Note: the PDK is modified. The flow below ran on ASAP7 with modified .lib files, in which the cells' delays, pin capacitances and power were randomly rescaled. The results are therefore not those of the original ASAP7. The other PDK files (.lef, .gds, wire RC) are unchanged.

**src/rtl/digit_scan_ctrl_pkg.sv**
```systemverilog
`default_nettype none
// ============================================================================
// Module   : digit_scan_ctrl_pkg
// Purpose  : Shared state encoding, digit geometry and sizing helper for the
//            digit scan controller.
// Revision : 1.0 - initial release
// ============================================================================
package digit_scan_ctrl_pkg;

    localparam logic [1:0] ST_IDLE   = 2'd0;
    localparam logic [1:0] ST_BLANK  = 2'd1;
    localparam logic [1:0] ST_ACTIVE = 2'd2;

    localparam int NUM_DIGITS = 4;
    localparam int SEL_W      = 2;

    function automatic int max2(input int a, input int b);
        return (a > b) ? a : b;
    endfunction

endpackage
`default_nettype wire

```
**src/rtl/digit_scan_ctrl_scan_timer.sv**
```systemverilog
`default_nettype none
// ============================================================================
// Module   : digit_scan_ctrl_scan_timer
// Purpose  : Loadable down-counter timing one BLANK or ACTIVE period; flags
//            the final cycle of the period now and on the next cycle.
// Revision : 1.0 - initial release
// ============================================================================
module digit_scan_ctrl_scan_timer #(
    parameter int CNT_W = 4
) (
    input  logic             clk,
    input  logic             rst_n,
    input  logic             load,
    input  logic [CNT_W-1:0] load_val,
    output logic             tc,
    output logic             tc_nxt
);

    logic [CNT_W-1:0] cnt_q;
    logic [CNT_W-1:0] cnt_d;

    // Counts load_val..1; a count of 1 marks the last cycle of the period.
    always_comb begin
        cnt_d = cnt_q;
        if (load) begin
            cnt_d = load_val;
        end else if (cnt_q != '0) begin
            cnt_d = cnt_q - CNT_W'(1);
        end
    end

    always_ff @(posedge clk or negedge rst_n) begin
        if (!rst_n) begin
            cnt_q <= '0;
        end else begin
            cnt_q <= cnt_d;
        end
    end

    assign tc     = (cnt_q == CNT_W'(1));
    assign tc_nxt = (cnt_d == CNT_W'(1));

endmodule
`default_nettype wire

```
**src/rtl/digit_scan_ctrl.sv**
```systemverilog
`default_nettype none
// ============================================================================
// Module   : digit_scan_ctrl
// Purpose  : Steps a 2-bit digit select and gates the 2-to-4 decoder enable
//            with a blanking gap and an active period per digit slot.
//            Optional macro DIGIT_SCAN_DIR_EN adds a scan-direction input.
// Revision : 1.0 - initial release
// ============================================================================
module digit_scan_ctrl
    import digit_scan_ctrl_pkg::*;
#(
    parameter int ACTIVE_CYC = 8,
    parameter int BLANK_CYC  = 2
) (
    input  logic             clk,
    input  logic             rst_n,
    input  logic             run,
    input  logic [3:0]       mask,
`ifdef DIGIT_SCAN_DIR_EN
    input  logic             dir,
`endif
    output logic [SEL_W-1:0] sel,
    output logic             en,
    output logic             digit_done,
    output logic             frame_done
);

    localparam int               CNT_W  = $clog2(max2(ACTIVE_CYC, BLANK_CYC) + 1);
    localparam logic [CNT_W-1:0] ACT_LD = CNT_W'(ACTIVE_CYC);
    localparam logic [CNT_W-1:0] BLK_LD = CNT_W'(BLANK_CYC);

    logic [1:0]       state_q, state_d;
    logic [SEL_W-1:0] sel_q, sel_d;
    logic [3:0]       mask_q, mask_d;
    logic             en_q, en_d;
    logic             digit_done_q, digit_done_d;
    logic             frame_done_q, frame_done_d;

    logic             tmr_load;
    logic [CNT_W-1:0] tmr_load_val;
    logic             tmr_tc;
    logic             tmr_tc_nxt;

    logic [SEL_W-1:0] start_sel;
    logic [SEL_W-1:0] step_sel;
    logic [SEL_W-1:0] last_sel;

`ifdef DIGIT_SCAN_DIR_EN
    logic dir_q, dir_d;

    // Direction is latched whenever the next slot index is chosen.
    always_comb begin
        dir_d = dir_q;
        if (((state_q == ST_IDLE) && run) || ((state_q == ST_ACTIVE) && tmr_tc)) begin
            dir_d = dir;
        end
    end

    always_ff @(posedge clk or negedge rst_n) begin
        if (!rst_n) begin
            dir_q <= 1'b0;
        end else begin
            dir_q <= dir_d;
        end
    end

    assign start_sel = dir   ? SEL_W'(NUM_DIGITS - 1) : '0;
    assign step_sel  = dir   ? (sel_q - SEL_W'(1)) : (sel_q + SEL_W'(1));
    assign last_sel  = dir_d ? '0 : SEL_W'(NUM_DIGITS - 1);
`else
    assign start_sel = '0;
    assign step_sel  = sel_q + SEL_W'(1);
    assign last_sel  = SEL_W'(NUM_DIGITS - 1);
`endif

    digit_scan_ctrl_scan_timer #(
        .CNT_W (CNT_W)
    ) u_scan_timer (
        .clk      (clk),
        .rst_n    (rst_n),
        .load     (tmr_load),
        .load_val (tmr_load_val),
        .tc       (tmr_tc),
        .tc_nxt   (tmr_tc_nxt)
    );

    // State register; outputs are registered from next-state values so they
    // line up with the state they describe.
    always_ff @(posedge clk or negedge rst_n) begin
        if (!rst_n) begin
            state_q      <= ST_IDLE;
            sel_q        <= '0;
            mask_q       <= '0;
            en_q         <= 1'b0;
            digit_done_q <= 1'b0;
            frame_done_q <= 1'b0;
        end else begin
            state_q      <= state_d;
            sel_q        <= sel_d;
            mask_q       <= mask_d;
            en_q         <= en_d;
            digit_done_q <= digit_done_d;
            frame_done_q <= frame_done_d;
        end
    end

    always_comb begin
        state_d      = state_q;
        sel_d        = sel_q;
        mask_d       = mask_q;
        tmr_load     = 1'b0;
        tmr_load_val = ACT_LD;
        case (state_q)
            ST_IDLE: begin
                sel_d = '0;
                if (run) begin
                    sel_d    = start_sel;
                    tmr_load = 1'b1;
                    if (BLANK_CYC > 0) begin
                        state_d      = ST_BLANK;
                        tmr_load_val = BLK_LD;
                    end else begin
                        state_d = ST_ACTIVE;
                        mask_d  = mask;
                    end
                end
            end
            ST_BLANK: begin
                if (!run) begin
                    state_d      = ST_IDLE;
                    sel_d        = '0;
                    tmr_load     = 1'b1;
                    tmr_load_val = '0;
                end else if (tmr_tc) begin
                    state_d  = ST_ACTIVE;
                    mask_d   = mask;
                    tmr_load = 1'b1;
                end
            end
            ST_ACTIVE: begin
                // A slot always runs to completion; run only decides what follows.
                if (tmr_tc) begin
                    sel_d    = step_sel;
                    tmr_load = 1'b1;
                    if (!run) begin
                        state_d      = ST_IDLE;
                        sel_d        = '0;
                        tmr_load_val = '0;
                    end else if (BLANK_CYC > 0) begin
                        state_d      = ST_BLANK;
                        tmr_load_val = BLK_LD;
                    end else begin
                        state_d = ST_ACTIVE;
                        mask_d  = mask;
                    end
                end
            end
            default: begin
                state_d = ST_IDLE;
                sel_d   = '0;
            end
        endcase
    end

    always_comb begin
        en_d         = (state_d == ST_ACTIVE) && mask_d[sel_d];
        digit_done_d = (state_d == ST_ACTIVE) && tmr_tc_nxt;
        frame_done_d = digit_done_d && (sel_d == last_sel);
    end

    assign sel        = sel_q;
    assign en         = en_q;
    assign digit_done = digit_done_q;
    assign frame_done = frame_done_q;

endmodule
`default_nettype wire

```
**config.mk**
```make
export PLATFORM = asap7
export DESIGN_NAME = digit_scan_ctrl
export DESIGN_NICKNAME = d
export VERILOG_FILES = /design/src/rtl/digit_scan_ctrl_pkg.sv /design/src/rtl/digit_scan_ctrl_scan_timer.sv /design/src/rtl/digit_scan_ctrl.sv
export SDC_FILE = /design/constraint.sdc
export NUM_CORES = 1
export LEC_CHECK = 0
export ABC_AREA = 1
export BUFFER_PORTS_ARGS = -buffer_cell BUFx3_ASAP7_75t_R
export CAP_MARGIN = 25
export CELL_PAD_IN_SITES_DETAIL_PLACEMENT = 1
export CELL_PAD_IN_SITES_GLOBAL_PLACEMENT = 1
export CORE_MARGIN = 3
export CORE_UTILIZATION = 41
export CORNER = WC
export CTS_BUF_LIST = BUFx16f_ASAP7_75t_R
export DETAILED_ROUTE_END_ITERATION = 10
export PLACE_DENSITY_LB_ADDON = 0.2
export SETUP_SLACK_MARGIN = 2.0
export SYNTH_ARGS = -nofsm -noshare
export SYNTH_HDL_FRONTEND = slang
export SYNTH_SLANG_ARGS = --single-unit
export WC_NLDM_LIB_FILES = /design/modified/asap7sc7p5t_AO_RVT_SS_nldm_211120.lib /design/modified/asap7sc7p5t_INVBUF_RVT_SS_nldm_220122.lib /design/modified/asap7sc7p5t_OA_RVT_SS_nldm_211120.lib /design/modified/asap7sc7p5t_SIMPLE_RVT_SS_nldm_211120.lib /design/modified/asap7sc7p5t_SEQ_RVT_SS_nldm_220123.lib
```
**constraint.sdc**
```tcl
# times in ps, capacitances in fF
create_clock -name clk -period 360 [get_ports clk]
set_input_delay 36 -clock clk [delete_from_list [all_inputs] [get_ports clk]]
set_output_delay 36 -clock clk [all_outputs]
set_load 1 [all_outputs]
```
**asap7_excerpts/config.mk**
```make
# Some lines of asap7/config.mk
# The design's config.mk overrides what is set with ?=.
export DONT_USE_CELLS          = *x1p*_ASAP7* *xp*_ASAP7*
export DONT_USE_CELLS          += SDF* ICG*
export PLACE_DENSITY ?= 0.60
export MIN_ROUTING_LAYER       ?= M2
export MIN_CLK_ROUTING_LAYER   ?= M4
export MAX_ROUTING_LAYER       ?= M7
```
**asap7_excerpts/tech.lef**
```lef
# Some lines of asap7/lef/asap7_tech_1x_201209.lef
LAYER M2
  TYPE ROUTING ;
  DIRECTION HORIZONTAL ;
  WIDTH 0.018 ;
  PITCH 0.045 0.036 ;
END M2
LAYER M3
  TYPE ROUTING ;
  DIRECTION VERTICAL ;
  PITCH 0.036 ;
  WIDTH 0.018 ;
END M3
LAYER M4
  TYPE ROUTING ;
  DIRECTION HORIZONTAL ;
  PITCH 0.048 ;
  WIDTH 0.024 ;
END M4
LAYER M5
  TYPE ROUTING ;
  DIRECTION VERTICAL ;
  PITCH 0.048 ;
  WIDTH 0.024 ;
END M5
LAYER M6
  TYPE ROUTING ;
  DIRECTION HORIZONTAL ;
  PITCH 0.064 ;
  WIDTH 0.032 ;
END M6
LAYER M7
  TYPE ROUTING ;
  DIRECTION VERTICAL ;
  PITCH 0.064 ;
  WIDTH 0.032 ;
  TYPE ROUTING ;
  DIRECTION VERTICAL ;
END M7
# Some lines of asap7/lef/asap7sc7p5t_28_R_1x_220121a.lef
SITE asap7sc7p5t
  CLASS CORE ;
  SIZE 0.054 BY 0.270 ;
END asap7sc7p5t
```
**asap7_excerpts/setRC.tcl**
```tcl
# Some lines of asap7/setRC.tcl
# Resistance in kohm and capacitance in fF, per um of wire. Final timing uses extracted values instead.
set_layer_rc -layer M2 -resistance 4.62311E-02 -capacitance 1.84542E-01
set_layer_rc -layer M3 -resistance 3.63251E-02 -capacitance 1.53955E-01
set_layer_rc -layer M4 -resistance 2.03083E-02 -capacitance 1.89434E-01
set_layer_rc -layer M5 -resistance 1.93005E-02 -capacitance 1.71593E-01
set_layer_rc -layer M6 -resistance 1.18619E-02 -capacitance 1.76146E-01
set_layer_rc -layer M7 -resistance 1.25311E-02 -capacitance 1.47030E-01
set_wire_rc -signal -resistance 3.23151E-02 -capacitance 1.73323E-01
set_wire_rc -clock -resistance 5.13971E-02 -capacitance 1.44549E-01
```
**asap7_excerpts/modified/cells.lib**
```liberty
/* modified .lib: these are not the original PDK's values */
/* An excerpt, not the whole library; the values are the modified ones that the flow read. Cells:
   for some kinds of gate, the type with the most instances after synthesis of run 1. It also covers
   part of the worst setup path after layout of run 1. Delay tables are given for some arcs of that
   path, cut to the rows and columns near its slews and loads. Further tables are examples, with
   their first few index points only. Units and nominal conditions, the same in each file, are given
   once. Other cells, attributes and tables are omitted. */
/* /design/modified/asap7sc7p5t_AO_RVT_SS_nldm_211120.lib (modified) */
library (asap7sc7p5t_AO_RVT_SS_nldm_211120) {
  delay_model : table_lookup;
  capacitive_load_unit (1,ff);
  leakage_power_unit : "1pW";
  time_unit : "1ps";
  voltage_unit : "1V";
  nom_voltage : 0.63;
  lu_table_template (delay_template_7x7_x1) {
    variable_1 : input_net_transition;
    variable_2 : total_output_net_capacitance;
  }
  cell (AOI21x1_ASAP7_75t_R) {
    area : 0.11664;
    leakage_power () {
      value : 1971.56;
    }
    pin (Y) {
      direction : output;
      function : "(!A1 * !B) + (!A2 * !B)";
      max_capacitance : 23.04;
      timing () {
        related_pin : "A1";
        timing_sense : negative_unate;
        timing_type : combinational;
        cell_rise (delay_template_7x7_x1) {
          index_1 ("5, 10, 20, 40");
          index_2 ("0.36, 0.72");
          values ( \
            "9.75605, 11.7472", \
            "10.7191, 12.7247", \
            "12.5416, 14.6451", \
            "14.8538, 17.4497" \
          );
        }
      }
    }
    pin (A1) {
      direction : input;
      capacitance : 0.875032;
    }
    pin (A2) {
      direction : input;
      capacitance : 0.752549;
    }
    pin (B) {
      direction : input;
      capacitance : 0.906397;
    }
  }
}
/* /design/modified/asap7sc7p5t_INVBUF_RVT_SS_nldm_220122.lib (modified) */
library (asap7sc7p5t_INVBUF_RVT_SS_nldm_211120) {
  lu_table_template (delay_template_7x7_x1) {
    variable_1 : input_net_transition;
    variable_2 : total_output_net_capacitance;
  }
  power_lut_template (power_template_7x7_x1) {
    variable_1 : input_transition_time;
    variable_2 : total_output_net_capacitance;
  }
  cell (BUFx6f_ASAP7_75t_R) {
    area : 0.1458;
    leakage_power () {
      value : 8486.57;
    }
    pin (Y) {
      direction : output;
      function : "A";
      max_capacitance : 184.32;
      timing () {
        related_pin : "A";
        timing_sense : positive_unate;
        timing_type : combinational;
        cell_fall (delay_template_7x7_x1) {
          index_1 ("20, 40, 80");
          index_2 ("2.88, 5.76, 11.52");
          values ( \
            "40.3315, 45.0695, 52.9733", \
            "49.9643, 54.7347, 62.5971", \
            "64.149, 69.278, 77.6096" \
          );
        }
      }
    }
    pin (A) {
      direction : input;
      capacitance : 0.83943;
    }
  }
  cell (INVx1_ASAP7_75t_R) {
    area : 0.04374;
    leakage_power () {
      value : 544.512;
    }
    pin (Y) {
      direction : output;
      function : "!A";
      max_capacitance : 46.08;
      internal_power () {
        related_pin : "A";
        rise_power (power_template_7x7_x1) {
          index_1 ("5, 10, 20");
          index_2 ("0.72, 1.44, 2.88");
          values ( \
            "0.108343, 0.110015, 0.111204", \
            "0.105245, 0.107629, 0.109031", \
            "0.101697, 0.103345, 0.105101" \
          );
        }
      }
    }
    pin (A) {
      direction : input;
      capacitance : 0.578766;
    }
  }
  cell (INVx3_ASAP7_75t_R) {
    area : 0.0729;
    pin (Y) {
      direction : output;
      function : "!A";
      max_capacitance : 92.16;
      timing () {
        related_pin : "A";
        timing_sense : negative_unate;
        timing_type : combinational;
        cell_fall (delay_template_7x7_x1) {
          index_1 ("80, 160, 320");
          index_2 ("1.44, 2.88");
          values ( \
            "21.9916, 28.9203", \
            "29.5332, 39.1937", \
            "39.4726, 52.9394" \
          );
        }
      }
    }
    pin (A) {
      direction : input;
      capacitance : 1.64217;
    }
  }
}
/* /design/modified/asap7sc7p5t_OA_RVT_SS_nldm_211120.lib (modified) */
library (asap7sc7p5t_OA_RVT_SS_nldm_211120) {
  lu_table_template (delay_template_7x7_x1) {
    variable_1 : input_net_transition;
    variable_2 : total_output_net_capacitance;
  }
  cell (OAI21x1_ASAP7_75t_R) {
    area : 0.11664;
    leakage_power () {
      value : 1603.74;
    }
    pin (Y) {
      direction : output;
      function : "(!A1 * !A2) + (!B)";
      max_capacitance : 46.08;
      timing () {
        related_pin : "A1";
        timing_sense : negative_unate;
        timing_type : combinational;
        cell_rise (delay_template_7x7_x1) {
          index_1 ("5, 10");
          index_2 ("0.72, 1.44, 2.88");
          values ( \
            "13.2986, 17.4137, 25.5174", \
            "14.5402, 18.6357, 26.7977" \
          );
        }
      }
    }
    pin (A1) {
      direction : input;
      capacitance : 1.03852;
    }
    pin (A2) {
      direction : input;
      capacitance : 0.883111;
    }
    pin (B) {
      direction : input;
      capacitance : 1.17924;
    }
  }
}
/* /design/modified/asap7sc7p5t_SIMPLE_RVT_SS_nldm_211120.lib (modified) */
library (asap7sc7p5t_SIMPLE_RVT_SS_nldm_211120) {
  lu_table_template (delay_template_7x7_x1) {
    variable_1 : input_net_transition;
    variable_2 : total_output_net_capacitance;
  }
  power_lut_template (power_template_7x7_x1) {
    variable_1 : input_transition_time;
    variable_2 : total_output_net_capacitance;
  }
  cell (AND2x2_ASAP7_75t_R) {
    area : 0.08748;
    leakage_power () {
      value : 1919.69;
    }
    pin (Y) {
      direction : output;
      function : "(A * B)";
      max_capacitance : 92.16;
      timing () {
        related_pin : "A";
        timing_sense : positive_unate;
        timing_type : combinational;
        cell_rise (delay_template_7x7_x1) {
          index_1 ("5, 10, 20");
          index_2 ("1.44, 2.88, 5.76");
          values ( \
            "29.7482, 35.713, 46.2189", \
            "31.2473, 37.2092, 47.7224", \
            "34.0012, 39.9445, 50.4545" \
          );
        }
      }
    }
    pin (A) {
      direction : input;
      capacitance : 0.389322;
    }
    pin (B) {
      direction : input;
      capacitance : 0.426638;
    }
  }
  cell (NAND2x1_ASAP7_75t_R) {
    area : 0.08748;
    leakage_power () {
      value : 948.507;
    }
    pin (Y) {
      direction : output;
      function : "(!A) + (!B)";
      max_capacitance : 46.08;
      internal_power () {
        related_pin : "B";
        rise_power (power_template_7x7_x1) {
          index_1 ("5, 10, 20");
          index_2 ("0.72, 1.44");
          values ( \
            "0.178059, 0.183629", \
            "0.170746, 0.17772", \
            "0.165068, 0.168829" \
          );
        }
      }
    }
    pin (A) {
      direction : input;
      capacitance : 0.684425;
    }
    pin (B) {
      direction : input;
      capacitance : 0.684089;
    }
  }
  cell (NAND3x1_ASAP7_75t_R) {
    area : 0.16038;
    pin (Y) {
      direction : output;
      function : "(!A) + (!B) + (!C)";
      max_capacitance : 46.08;
      timing () {
        related_pin : "C";
        timing_sense : negative_unate;
        timing_type : combinational;
        cell_fall (delay_template_7x7_x1) {
          index_1 ("20, 40");
          index_2 ("0.72, 1.44");
          values ( \
            "12.5836, 15.0224", \
            "15.1302, 17.8844" \
          );
        }
      }
    }
    pin (A) {
      direction : input;
      capacitance : 0.891922;
    }
    pin (B) {
      direction : input;
      capacitance : 0.866621;
    }
    pin (C) {
      direction : input;
      capacitance : 0.828267;
    }
  }
  cell (NOR2x2_ASAP7_75t_R) {
    area : 0.1458;
    leakage_power () {
      value : 1947.64;
    }
    pin (Y) {
      direction : output;
      function : "(!A * !B)";
      max_capacitance : 92.16;
      timing () {
        related_pin : "B";
        timing_sense : negative_unate;
        timing_type : combinational;
        cell_fall (delay_template_7x7_x1) {
          index_1 ("20, 40, 80");
          index_2 ("1.44, 2.88, 5.76, 11.52");
          values ( \
            "18.7331, 23.3092, 31.8673, 48.8905", \
            "24.9168, 31.1886, 40.919, 57.8219", \
            "33.6794, 42.4354, 55.8757, 76.1581" \
          );
        }
      }
    }
    pin (A) {
      direction : input;
      capacitance : 1.32139;
    }
    pin (B) {
      direction : input;
      capacitance : 1.40687;
    }
  }
  cell (TIEHIx1_ASAP7_75t_R) {
    area : 0.04374;
    leakage_power () {
      value : 1.07209;
    }
    pin (H) {
      direction : output;
      function : "1";
    }
  }
  cell (XNOR2x2_ASAP7_75t_R) {
    area : 0.16038;
    leakage_power () {
      value : 2722.37;
    }
    pin (Y) {
      direction : output;
      function : "(A * B) + (!A * !B)";
      max_capacitance : 92.16;
      timing () {
        related_pin : "A";
        timing_sense : positive_unate;
        timing_type : combinational;
        when : "B";
        cell_rise (delay_template_7x7_x1) {
          index_1 ("5, 10");
          index_2 ("1.44, 2.88, 5.76");
          values ( \
            "39.6379, 46.953, 59.5924", \
            "41.2829, 48.6006, 61.2412" \
          );
        }
      }
    }
    pin (A) {
      direction : input;
      capacitance : 0.685665;
    }
    pin (B) {
      direction : input;
      capacitance : 0.652681;
    }
  }
}
/* /design/modified/asap7sc7p5t_SEQ_RVT_SS_nldm_220123.lib (modified) */
library (asap7sc7p5t_SEQ_RVT_SS_nldm_220123) {
  lu_table_template (delay_template_7x7) {
    variable_1 : input_net_transition;
    variable_2 : total_output_net_capacitance;
  }
  power_lut_template (passive_power_template_7x1) {
    variable_1 : input_transition_time;
  }
  cell (DFFASRHQNx1_ASAP7_75t_R) {
    area : 0.37908;
    leakage_power () {
      value : 3083.38;
    }
    pin (QN) {
      direction : output;
      function : "IQN";
      max_capacitance : 46.08;
      timing () {
        related_pin : "CLK";
        timing_sense : non_unate;
        timing_type : rising_edge;
        cell_rise (delay_template_7x7) {
          index_1 ("5, 10, 20");
          index_2 ("2.88, 5.76");
          values ( \
            "129.042, 158.721", \
            "131.507, 161.184", \
            "136.465, 166.142" \
          );
        }
      }
    }
    pin (CLK) {
      direction : input;
      capacitance : 0.451341;
      internal_power () {
        when : "(!D * !RESETN * !SETN * !QN)";
        rise_power (passive_power_template_7x1) {
          index_1 ("5, 10");
          values ( \
            "0.216513, 0.21491" \
          );
        }
      }
    }
    pin (D) {
      direction : input;
      capacitance : 0.548923;
    }
    pin (RESETN) {
      direction : input;
      capacitance : 0.732186;
    }
    pin (SETN) {
      direction : input;
      capacitance : 1.06747;
    }
    ff (IQN,IQNN) {
      clear : "!SETN";
      clocked_on : "CLK";
      next_state : "!D";
      preset : "!RESETN";
    }
  }
}
```
# results with the modified .lib
* Cells and area after synthesis of run 1, for the excerpt's cell types
Instances and area:
- INVx1 | count 28, area of all instances 1.225 sq um
- NAND2x1 | count 22, area of all instances 1.925 sq um
- DFFASRHQNx1 | count 15, area of all instances 5.686 sq um
- NAND3x1 | count 7, area of all instances 1.123 sq um
- AOI21x1 | count 7, area of all instances 0.816 sq um
- OAI21x1 | count 5, area of all instances 0.583 sq um
- NOR2x2 | count 3, area of all instances 0.437 sq um
- AND2x2 | count 3, area of all instances 0.262 sq um
- XNOR2x2 | count 1, area of all instances 0.160 sq um
- BUFx6f | count 1, area of all instances 0.146 sq um
- INVx3 | count 1, area of all instances 0.073 sq um
- TIEHIx1 | count 1, area of all instances 0.044 sq um
- other types (8) | count 19, area of all instances 2.333 sq um
- all cells | count 113, area of all instances 14.813 sq um

* Worst setup path after layout of run 1, arc by arc
With extracted wires. A load is pins plus wire; the timer also models wire resistance, so a delay can differ from the table's value at that load.
Launch: path kind flip-flop to flip-flop, launch clock arrival 69.1 ps
Arcs:
- DFFASRHQNx1 | timing arc CLK to QN, edges rise to rise, input wire delay 0.0 ps, input transition 17.9 ps, fanout 4, load capacitance 4.40 fF, cell delay 150.9 ps
- INVx3 | timing arc A to Y, edges rise to fall, input wire delay 0.4 ps, input transition 113.7 ps, fanout 1, load capacitance 1.45 fF, cell delay 25.2 ps
- NAND2x2 | timing arc B to Y, edges fall to rise, input wire delay 0.1 ps, input transition 28.8 ps, fanout 3, load capacitance 3.66 fF, cell delay 21.4 ps
- NOR2x2 | timing arc B to Y, edges rise to fall, input wire delay 0.2 ps, input transition 41.7 ps, fanout 4, load capacitance 4.78 fF, cell delay 38.0 ps
- BUFx6f | timing arc A to Y, edges fall to fall, input wire delay 0.4 ps, input transition 47.4 ps, fanout 1, load capacitance 1.03 fF, cell delay 49.5 ps
- NAND3x1 | timing arc A to Y, edges fall to rise, input wire delay 0.1 ps, input transition 14.7 ps, fanout 1, load capacitance 0.99 fF, cell delay 14.7 ps
- NAND2x1 | timing arc A to Y, edges rise to fall, input wire delay 0.1 ps, input transition 33.6 ps, fanout 2, load capacitance 1.61 fF, cell delay 16.6 ps
- NAND3x1 | timing arc A to Y, edges fall to rise, input wire delay 0.1 ps, input transition 17.0 ps, fanout 1, load capacitance 0.96 fF, cell delay 15.2 ps
- NAND3x1 | timing arc C to Y, edges rise to fall, input wire delay 0.1 ps, input transition 25.3 ps, fanout 1, load capacitance 1.07 fF, cell delay 14.5 ps
- AOI21x1 | timing arc A1 to Y, edges fall to rise, input wire delay 0.1 ps, input transition 17.5 ps, fanout 1, load capacitance 0.70 fF, cell delay 14.1 ps
At the end point: data arrival time 430.7 ps, required time 391.0 ps, path slack -39.8 ps

# results with the modified .lib
==> flow_metrics.py, run 1 <==
metrics = {
    "sta": {
        "hold_viol": 0,
        "period_share": 1.11,
        "fmax_mhz": 2500,
        "fin_crit_ps": 400,
        "relSlewSlack": 0.645,
        "setup_violations": 7,
        "skew_ps": 1.64,
        "rsz0062_at_grt": "true",
        "worst_pin_slew_ps": 114,
        "tns_ps": -130,
        "maxSlewViolCount": 0,
        "fin_ws_ps": -39.8,
    },
    "yosys": {
        "ys.warnings.count": 1,
        "synth_top_area_share": 0.384,
        "seq_area_frac_synth": 0.384,
        "netlist-cell-type-count": 20,
        "synth.most_common_cell": "INVx1",
        "netlist_area_sq_um": 14.8,
        "synth_largest_area_cell": "DFFASRHQNx1",
        "ys.flop_type": "DFFASRHQNx1",
        "synthTopCellsByArea": "DFFASRHQNx1, NAND2x1, INVx1",
        "synth_common_cells": "INVx1, NAND2x1, DFFASRHQNx1",
        "ys_ff_latch": 15,
        "synthCells": 113,
        "avgSynthCellArea_sq_um": 0.131,
        "async_flop_share": 1.00,
    },
    "drt": {
        "wl_m3_um": 137,
        "wl_m2_um": 107,
        "num_vias": 945,
        "via_per_inst": 4.87,
        "drc": 0,
        "routed_wire_length_per_instance_um": 1.45,
        "first_pass_iters": 2,
        "final_antenna_net_count": 0,
        "highest_layer": "M5",
        "wl_um": 281,
        "drt_first_iter_violations": 13,
        "wl_m4_um": 22,
    },
    "floorplan": {
        "rows": 21,
        "die_area_sq_um": 144,
        "core_area_sq_um": 33.7,
        "die_w_um": 12.0,
        "die-height_um": 12.0,
        "start_util": 0.440,
        "pin_count": 12,
    },
    "cts": {
        "cts_buffers": 3,
        "clk_pin_slew_ps": 19,
        "clk_path_buf_depth": 2,
        "cts_sinks": 15,
        "clock_latency_ps": 69,
        "h-tree-depth": 1,
        "root_buffer": "BUFx16f",
        "tritoncts": "done",
    },
    "finish": {
        "nets": 160,
        "fillers": 263,
        "drive_gt1_frac": 0.349,
        "area_delta_synth_final_pct": 34.1,
        "antenna_cells": 0,
        "stdcell_count": 194,
        "final_area_sq_um": 19.9,
    },
    "run_status": {
        "violations": "negative setup slack",
        "outcome": "complete, but fails checks",
    },
    "worst_setup_path": {
        "crit_path_start_kind": "flop",
        "arrival_ps": 431,
        "max_stage_delay_ps": 151,
        "worst_ep_required_time_ps": 391,
        "cpLargestDelayFamily": "flip-flops",
        "cp_common_cell": "NAND3x1",
        "critical_path_buf_inv_count": 2,
        "slowest_stage": "DFFASRHQNx1",
        "worstSetupPathType": "flop to flop",
        "cp-end-kind": "flop",
        "worstPathMaxFanout": 4,
        "worstPathCellList": "INVx3 > NAND2x2 > NOR2x2 > BUFx6f > NAND3x1 > NAND2x1 > NAND3x1 > NAND3x1 > AOI21x1",
    },
    "placed_design": {
        "dp_cells": 183,
        "port_buffers": 11,
        "finalWeightedCongestion": 0.474,
        "dpl_cell_area_sq_um": 18.1,
        "place_hpwl_um": 232,
    },
    "grt": {
        "overflow": 0,
        "grt_usage": 0.0251,
        "grt_pass1_vias": 995,
        "grt_pass1_wl_um": 465,
        "grt_max_degree": 12,
    },
    "power": {
        "fin_total_pwr_uw": 125,
        "p_leak_uw": 0.271,
        "pwr_density_cell_nw_per_um2": 6320,
        "ir_drop_uv": 3040,
    },
    "worst_hold_path": {
        "min_path_type": "input pin to flop",
    },
    "job": {
        "maxCapViolations": 0,
    },
}
## layout by cell type (no fill, tap or decap), drive strengths merged
cell type	n
XNOR2	1
NAND2	29
NAND3	8
OA21	1
OAI21	5
AOI21	7
NOR2	5
AO21	2
AOI211	1
BUF	25
INV	34
DFFASRHQN	15
TIEHI	15
AND2	3
XOR2	1
## timing repair
action | CTS | global route
gates resized for setup | 1 | 2
hold endpoints to repair | 18 | 0
setup buffers | 1 | 0
hold buffers | 6 | 0
pin swaps | 1 | 1
endpoints found under the setup margin | 7 | 13
## metal layers
layer / up-vias / global-route usage
M5: 0 / 0.0107
M1: 390 / -
M2: 521 / 0.0488
M6: 0 / 0
M7: - / 0
M3: 25 / 0.0488
M4: 9 / 0.0146
## stage by stage
step | hold WS, ps | util | worst slack (ps)
4_1_cts | 20.9 | 0.586 | -40.7
5_1_grt | 23.2 | 0.590 | -53.5
3_3_place_gp | 48.2 | 0.538 | -35.3
2_1_floorplan | -1.57 | - | -15.2
3_5_place_dp | 48.7 | 0.538 | -42.6
6_report | 20.3 | 0.590 | -39.8
## state kept, by name, indices dropped and copies added, names as in the netlist
name,cells
en,1
u_scan_timer.cnt_q,4
mask_q,4
digit_done,1
state_q,2
frame_done,1
sel,2
## where the power goes
part / total, uW / internal (uW) / switching [uW]
Clock: 95.2 / 79.9 / 15.3
Sequential: 24.7 / 24.6 / 0
Combinational: 5.58 / 2.93 / 2.44
## worst min-delay path: stages
cell and delay (ps):
BUFx3 30, INVx1 14, NAND3x1 12, NAND2x1 15, INVx1 12
## path summary, 6_finish.rpt
path | from | to | slack (ps) | cells past startpoint
worst max-delay path | u_scan_timer.cnt_q[0] | en | -40 | 9
worst min-delay path | mask[0] | mask_q[0] | 20 | 5
worst max register to register | u_scan_timer.cnt_q[0] | en | -40 | 9
worst min register to register | mask_q[1] | mask_q[1] | 108 | 3
max in group asynchronous | rst_n | sel[1] | 227 | 4
min in group asynchronous | rst_n | u_scan_timer.cnt_q[0] | 30 | 3
## cell type report
type,count,area [sq um],area share
flip-flops and latches,15,5.69,0.286
tie cells,15,0.656,0.0330
clock buffers,3,0.962,0.0485
inverters,33,1.56,0.0786
well taps,42,1.22,0.0617
clock inverters,1,0.0583,0.00294
multi-input cells,63,7.58,0.382
repair buffers,22,2.13,0.107
## cell families after synthesis
group | Yosys count | synth area share
buffers and inverters | 34 | 0.113
AO/OA/AOI/OAI | 16 | 0.125
other | 1 | 0.00295
AND/OR/NAND/NOR | 45 | 0.353
flip-flops | 15 | 0.384
XOR/XNOR | 2 | 0.0217
Note: power is estimated with default switching activity, not from simulation.
==> inputs of run 2 (changes only) <==
--- a/config.mk
+++ b/config.mk
@@ -11,7 +11,7 @@
 export CELL_PAD_IN_SITES_DETAIL_PLACEMENT = 1
 export CELL_PAD_IN_SITES_GLOBAL_PLACEMENT = 1
 export CORE_MARGIN = 3
-export CORE_UTILIZATION = 41
+export CORE_UTILIZATION = 46
 export CORNER = WC
 export CTS_BUF_LIST = BUFx16f_ASAP7_75t_R
 export DETAILED_ROUTE_END_ITERATION = 10
==> constraint.sdc (replaced) <==
# times in ps, capacitances in fF
create_clock -name clk -period 380 [get_ports clk]
set_input_delay 38 -clock clk [delete_from_list [all_inputs] [get_ports clk]]
set_output_delay 38 -clock clk [all_outputs]
set_load 1 [all_outputs]
# results with the modified .lib
==> run 2 against run 1 <==
  * The run still ends with negative setup slack unresolved
  * Final area is 4.1% lower
  * Total power is 6.3% lower
  * Critical path type unchanged
  * Routed wire length is 1.1% lower
  * Core utilization is 3.8 points higher
  * Register-to-register slack better by 20 ps
  * Hold slack worse by 20 ps
  * Via count is 5.1% lower
==> flow_metrics.py, run 2 (synthesis results as in run 1) <==
metrics = {
    "worst_hold_path": {
        "min_path_cells": 3,
        "min_path_type": "input pin to flop",
        "whs_endpoint": "mask_q[3]",
        "hold_start": "mask[3]",
    },
    "cts": {
        "tritoncts": "done",
        "root_buffer": "BUFx16f",
        "clk_path_buf_depth": 2,
        "h-tree-depth": 1,
        "cts_buffers": 3,
        "clock_latency_ps": 70,
        "postCtsSetupBuffers": 0,
        "clk_pin_slew_ps": 18,
        "cts_sinks": 15,
    },
    "finish": {
        "fillers": 241,
        "stdcell_count": 185,
        "final_common_cell": "INVx1",
        "drive_gt1_frac": 0.303,
        "nets": 153,
        "largestRegisters": "mask_q x4, u_scan_timer.cnt_q x4",
        "area_delta_synth_final_pct": 28.5,
        "final_cell_mix": "INVx1, NAND2x1, DFFASRHQNx1, TIEHIx1, BUFx3",
        "final_area_sq_um": 19.0,
        "utilization": 0.628,
        "antenna_cells": 0,
    },
    "floorplan": {
        "start_util": 0.488,
        "die-height_um": 11.7,
        "die_w_um": 11.7,
        "core_area_sq_um": 30.3,
        "rows": 20,
        "die_area_sq_um": 136,
        "pin_count": 12,
    },
    "grt": {
        "grt_max_degree": 16,
        "grt_pass1_vias": 1007,
        "grt_usage": 0.0273,
        "grt_pass1_wl_um": 466,
        "overflow": 0,
    },
    "drt": {
        "first_pass_iters": 2,
        "drt_first_iter_violations": 27,
        "final_antenna_net_count": 0,
        "via_per_inst": 4.85,
        "drc": 0,
        "routed_wire_length_per_instance_um": 1.50,
        "wl_um": 278,
        "num_vias": 897,
    },
    "sta": {
        "worst_pin_slew_ps": 115,
        "maxSlewViolCount": 0,
        "hold_viol": 0,
        "fin_crit_ps": 399,
        "period_share": 1.05,
        "skew_ps": 1.91,
        "relSlewSlack": 0.641,
        "setup_violations": 3,
        "rsz0062_at_grt": "true",
        "fmax_mhz": 2500,
        "fin_ws_ps": -19.3,
        "hold_ws_ps": 0.648,
    },
    "power": {
        "p_leak_uw": 0.238,
        "ir_drop_uv": 4840,
        "p_comb_frac": 0.038,
        "pwr-share-seq": 0.199,
        "intPower_uw": 101,
        "clkPwrFrac": 0.764,
        "p_sw_uw": 16.5,
        "switching_share": 0.140,
        "pwr_density_cell_nw_per_um2": 6180,
        "fin_total_pwr_uw": 118,
    },
    "placed_design": {
        "finalWeightedCongestion": 0.470,
        "port_buffers": 11,
        "place_hpwl_um": 232,
        "dp_cells": 179,
        "dpl_cell_area_sq_um": 17.8,
    },
    "worst_setup_path": {
        "rr_startpoint": "u_scan_timer.cnt_q[0]",
        "worstPathMaxFanout": 4,
        "worstSetupPathType": "flop to flop",
        "worst_ep_required_time_ps": 410,
        "crit_path_start_kind": "flop",
        "cp-end-kind": "flop",
        "rr_endpoint": "en",
        "r2r_slack_ps": -19,
        "rr_worst_depth": 10,
        "arrival_ps": 430,
    },
    "run_status": {
        "outcome": "complete, but fails checks",
        "violations": "negative setup slack",
    },
    "job": {
        "maxCapViolations": 0,
    },
}
run 2: changes by cell type in the layout (fill, tap and decap cells not counted):
cell	delta
BUFx6f	-3
INVx2	-2
BUFx2	-4
INVx1	+2
run 2: per-layer routing:
layer,GRT usage,up-vias,wire length [um]
M7,0,-,0
M6,0,0,0
M5,0.0124,0,11
M4,0.0143,9,22
M3,0.0555,30,137
M2,0.0508,482,107
M1,-,376,-
run 2: area by class of cell:
type | count | area [sq um] | area share
clock buffer | 3 | 0.962 | 0.0505
inverter | 33 | 1.55 | 0.0812
sequential | 15 | 5.69 | 0.299
tie | 15 | 0.656 | 0.0345
clock inverter | 1 | 0.0437 | 0.00230
multi-input combinational | 63 | 7.58 | 0.398
tap | 40 | 1.17 | 0.0613
timing repair buffer | 15 | 1.40 | 0.0735
run 2: power by group through the flow:
stage / sequential (uW) / combinational, uW / clock [uW]
floorplan: 23.9 / 1.18 / 0
detailed placement: 23.9 / 3.97 / 0
global route: 23.3 / 4.68 / 91.7
CTS: 23.4 / 4.38 / 90.2
global placement: 23.9 / 3.97 / 0
finish: 23.4 / 4.44 / 89.8
run 2: how the worst max path moves through the flow:
stage,cells after the start,slack [ps],to,start
after detailed placement,10,-20,en,u_scan_timer.cnt_q[0]
after global routing,10,-36,en,u_scan_timer.cnt_q[0]
after global placement,10,-16,en,u_scan_timer.cnt_q[0]
final,10,-19,en,u_scan_timer.cnt_q[0]
after floorplan,12,2,en,u_scan_timer.cnt_q[0]
after CTS,10,-24,en,u_scan_timer.cnt_q[0]
run 2: metrics by stage:
step                TNS (ps)  worst slack [ps]
finish                 -49.4             -19.3
global route            -104             -35.8
CTS                    -61.9             -24.2
detailed placement     -49.6             -19.5
global placement       -26.0             -15.7
floorplan                  0              2.42
run 2: repair_timing:
| action | in CTS | in global routing |
|---|---|---|
| setup endpoints to repair | 3 | 5 |
| pin swaps | 0 | 5 |
| hold buffers | 2 | 0 |
| resized for setup | 0 | 3 |
| gates cloned | 0 | 0 |
| endpoints found under the hold margin | 16 | 0 |
run 2: critical path, cell delays in order, from the launching register on:
cell and delay, ps:
DFFASRHQNx1 152, INVx3 26, NAND2x2 21, NOR2x2 36, NAND2x1 26, INVx2 17, NAND2x2 17, NAND2x2 15
NAND2x1 18, NAND3x1 13, AOI21x1 16
==> inputs of run 3 (changes only) <==
--- a/config.mk
+++ b/config.mk
@@ -15,7 +15,7 @@
 export CORNER = WC
 export CTS_BUF_LIST = BUFx16f_ASAP7_75t_R
 export DETAILED_ROUTE_END_ITERATION = 10
-export PLACE_DENSITY_LB_ADDON = 0.2
+export PLACE_DENSITY = 0.83
 export SETUP_SLACK_MARGIN = 2.0
 export SYNTH_ARGS = -nofsm -noshare
 export SYNTH_HDL_FRONTEND = slang
# results with the modified .lib
==> run 3 against run 2 <==
  * The run still ends with negative setup slack unresolved
  * Clock skew shrank 0.088 ps
  * Total power grew 0.32%
  * Via count grew 2.0%
  * Sequential cell count is the same
  * Final area grew 0.46%
  * Global-route usage is essentially flat
  * Clock-buffer cell count is the same
  * Die area is the same
==> flow_metrics.py, run 3 (synthesis results as in run 1) <==
metrics = {
    "sta": {
        "fin_crit_ps": 394,
        "fmax_mhz": 2540,
        "skew_ps": 1.82,
        "worst_pin_slew_ps": 113,
        "period_share": 1.04,
        "relSlewSlack": 0.648,
        "fin_ws_ps": -14.3,
        "rsz0062_at_grt": "true",
        "maxSlewViolCount": 0,
        "setup_violations": 3,
        "hold_viol": 0,
    },
    "cts": {
        "clk_pin_slew_ps": 18,
        "h-tree-depth": 1,
        "cts_sinks": 15,
        "root_buffer": "BUFx16f",
        "clock_latency_ps": 69,
        "clk_path_buf_depth": 2,
        "tritoncts": "done",
        "cts_buffers": 3,
    },
    "finish": {
        "largestRegisters": "mask_q x4, u_scan_timer.cnt_q x4",
        "final_common_cell": "INVx1",
        "drive_gt1_frac": 0.301,
        "stdcell_count": 186,
        "area_delta_synth_final_pct": 29.1,
        "nets": 154,
        "final_cell_mix": "INVx1, NAND2x1, DFFASRHQNx1, TIEHIx1, BUFx3",
        "antenna_cells": 0,
    },
    "run_status": {
        "outcome": "complete, but fails checks",
        "violations": "negative setup slack",
    },
    "placed_design": {
        "dp_cells": 178,
        "place_hpwl_um": 235,
        "port_buffers": 11,
        "finalWeightedCongestion": 0.490,
    },
    "floorplan": {
        "pin_count": 12,
        "die_area_sq_um": 136,
        "die_w_um": 11.7,
        "rows": 20,
        "start_util": 0.488,
        "die-height_um": 11.7,
        "core_area_sq_um": 30.3,
    },
    "worst_setup_path": {
        "crit_path_start_kind": "flop",
        "rr_startpoint": "u_scan_timer.cnt_q[0]",
        "worstSetupPathType": "flop to flop",
        "worstPathCellList": "INVx3 > NAND2x2 > NOR2x2 > BUFx6f > NAND3x1 > NAND2x1 > NAND3x1 > NAND3x1 > AOI21x1",
        "cp_common_cell": "NAND3x1",
        "r2r_slack_ps": -14,
        "rr_worst_depth": 9,
        "rr_endpoint": "en",
        "max_stage_delay_ps": 150,
        "crit_start": "u_scan_timer.cnt_q[0]",
        "worstPathMaxFanout": 4,
        "worst_ep_required_time_ps": 411,
        "slowest_stage": "DFFASRHQNx1",
        "cp-end-kind": "flop",
        "arrival_ps": 425,
    },
    "power": {
        "pwr_density_cell_nw_per_um2": 6170,
        "fin_total_pwr_uw": 118,
        "p_leak_uw": 0.247,
        "ir_drop_uv": 4590,
    },
    "grt": {
        "grt_usage": 0.0278,
        "grt_max_degree": 16,
        "overflow": 0,
        "grt_pass1_wl_um": 482,
        "grt_pass1_vias": 1007,
    },
    "worst_hold_path": {
        "whs_endpoint": "mask_q[1]",
        "min_path_type": "input pin to flop",
        "min_path_cells": 3,
        "hold_start": "mask[1]",
    },
    "job": {
        "maxCapViolations": 0,
    },
    "drt": {
        "drc": 0,
        "drt_first_iter_violations": 17,
        "via_per_inst": 4.92,
        "final_antenna_net_count": 0,
        "routed_wire_length_per_instance_um": 1.56,
        "wl_um": 290,
        "first_pass_iters": 2,
        "num_vias": 915,
    },
}
==> run 3: changes by cell type in the layout (fill, tap and decap cells not counted) <==
cell     change
NAND2x1      +1
NAND2x2      -1
BUFx6f       +1
==> run 3: layer usage <==
metal,GRT usage,routed length (um)
M5,0.0139,15
M2,0.0559,109
M7,0,0
M6,0,0
M4,0.0140,23
M3,0.0522,142
==> run 3: critical path: cells and delay by family, from the launching register on <==
kind	cells	cell delay, ps
and+or+nand+nor	6	118
AOI/OAI and AO/OA	1	13
DFF	1	150
buffers and inverters	2	73
==> run 3: power breakdown <==
part | leakage [uW] | total, uW | internal, uW | switching [uW]
sequential | 0.0247 | 23.4 | 23.3 | 0
clock | 0.0321 | 90.1 | 75.5 | 14.6
combinational | 0.190 | 4.53 | 2.07 | 2.27
total | 0.247 | 118 | 101 | 16.8
==> run 3: worst max path at each step <==
stage,end
finish,en
global route,en
CTS,frame_done
detailed placement,frame_done
global placement,frame_done
floorplan,en
==> run 3: per-stage QoR <==
step / setup slack, ps / TNS [ps] / util / instance area [sq um] / hold slack [ps]
global route: -28.3 / -78.8 / 0.631 / 19.1 / 0.869
finish: -14.3 / -28.7 / 0.631 / 19.1 / 0.402
global placement: -11.2 / -23.3 / 0.581 / 17.6 / 50.6
floorplan: 2.42 / 0 / - / 15.5 / 0.430
detailed placement: -14.9 / -35.2 / 0.581 / 17.6 / 50.9
CTS: -13.1 / -34.7 / 0.621 / 18.8 / 0.125
==> run 3: final cells by class <==
cell class              instances  area, sq um
fillers                       228         11.2
multi-input cells              63         7.52
flip-flops and latches         15         5.69
repair buffers                 16         1.55
inverters                      33         1.55
well taps                      40         1.17
clock buffers                   3        0.962
tie cells                      15        0.656
clock inverters                 1       0.0437
==> run 3: timing repair <==
action	in CTS	in global routing
endpoints found under the setup margin	3	3
resized for setup	2	0
setup buffers	0	2
pin swaps	3	0
hold buffers	2	0
hold endpoints to repair	16	0
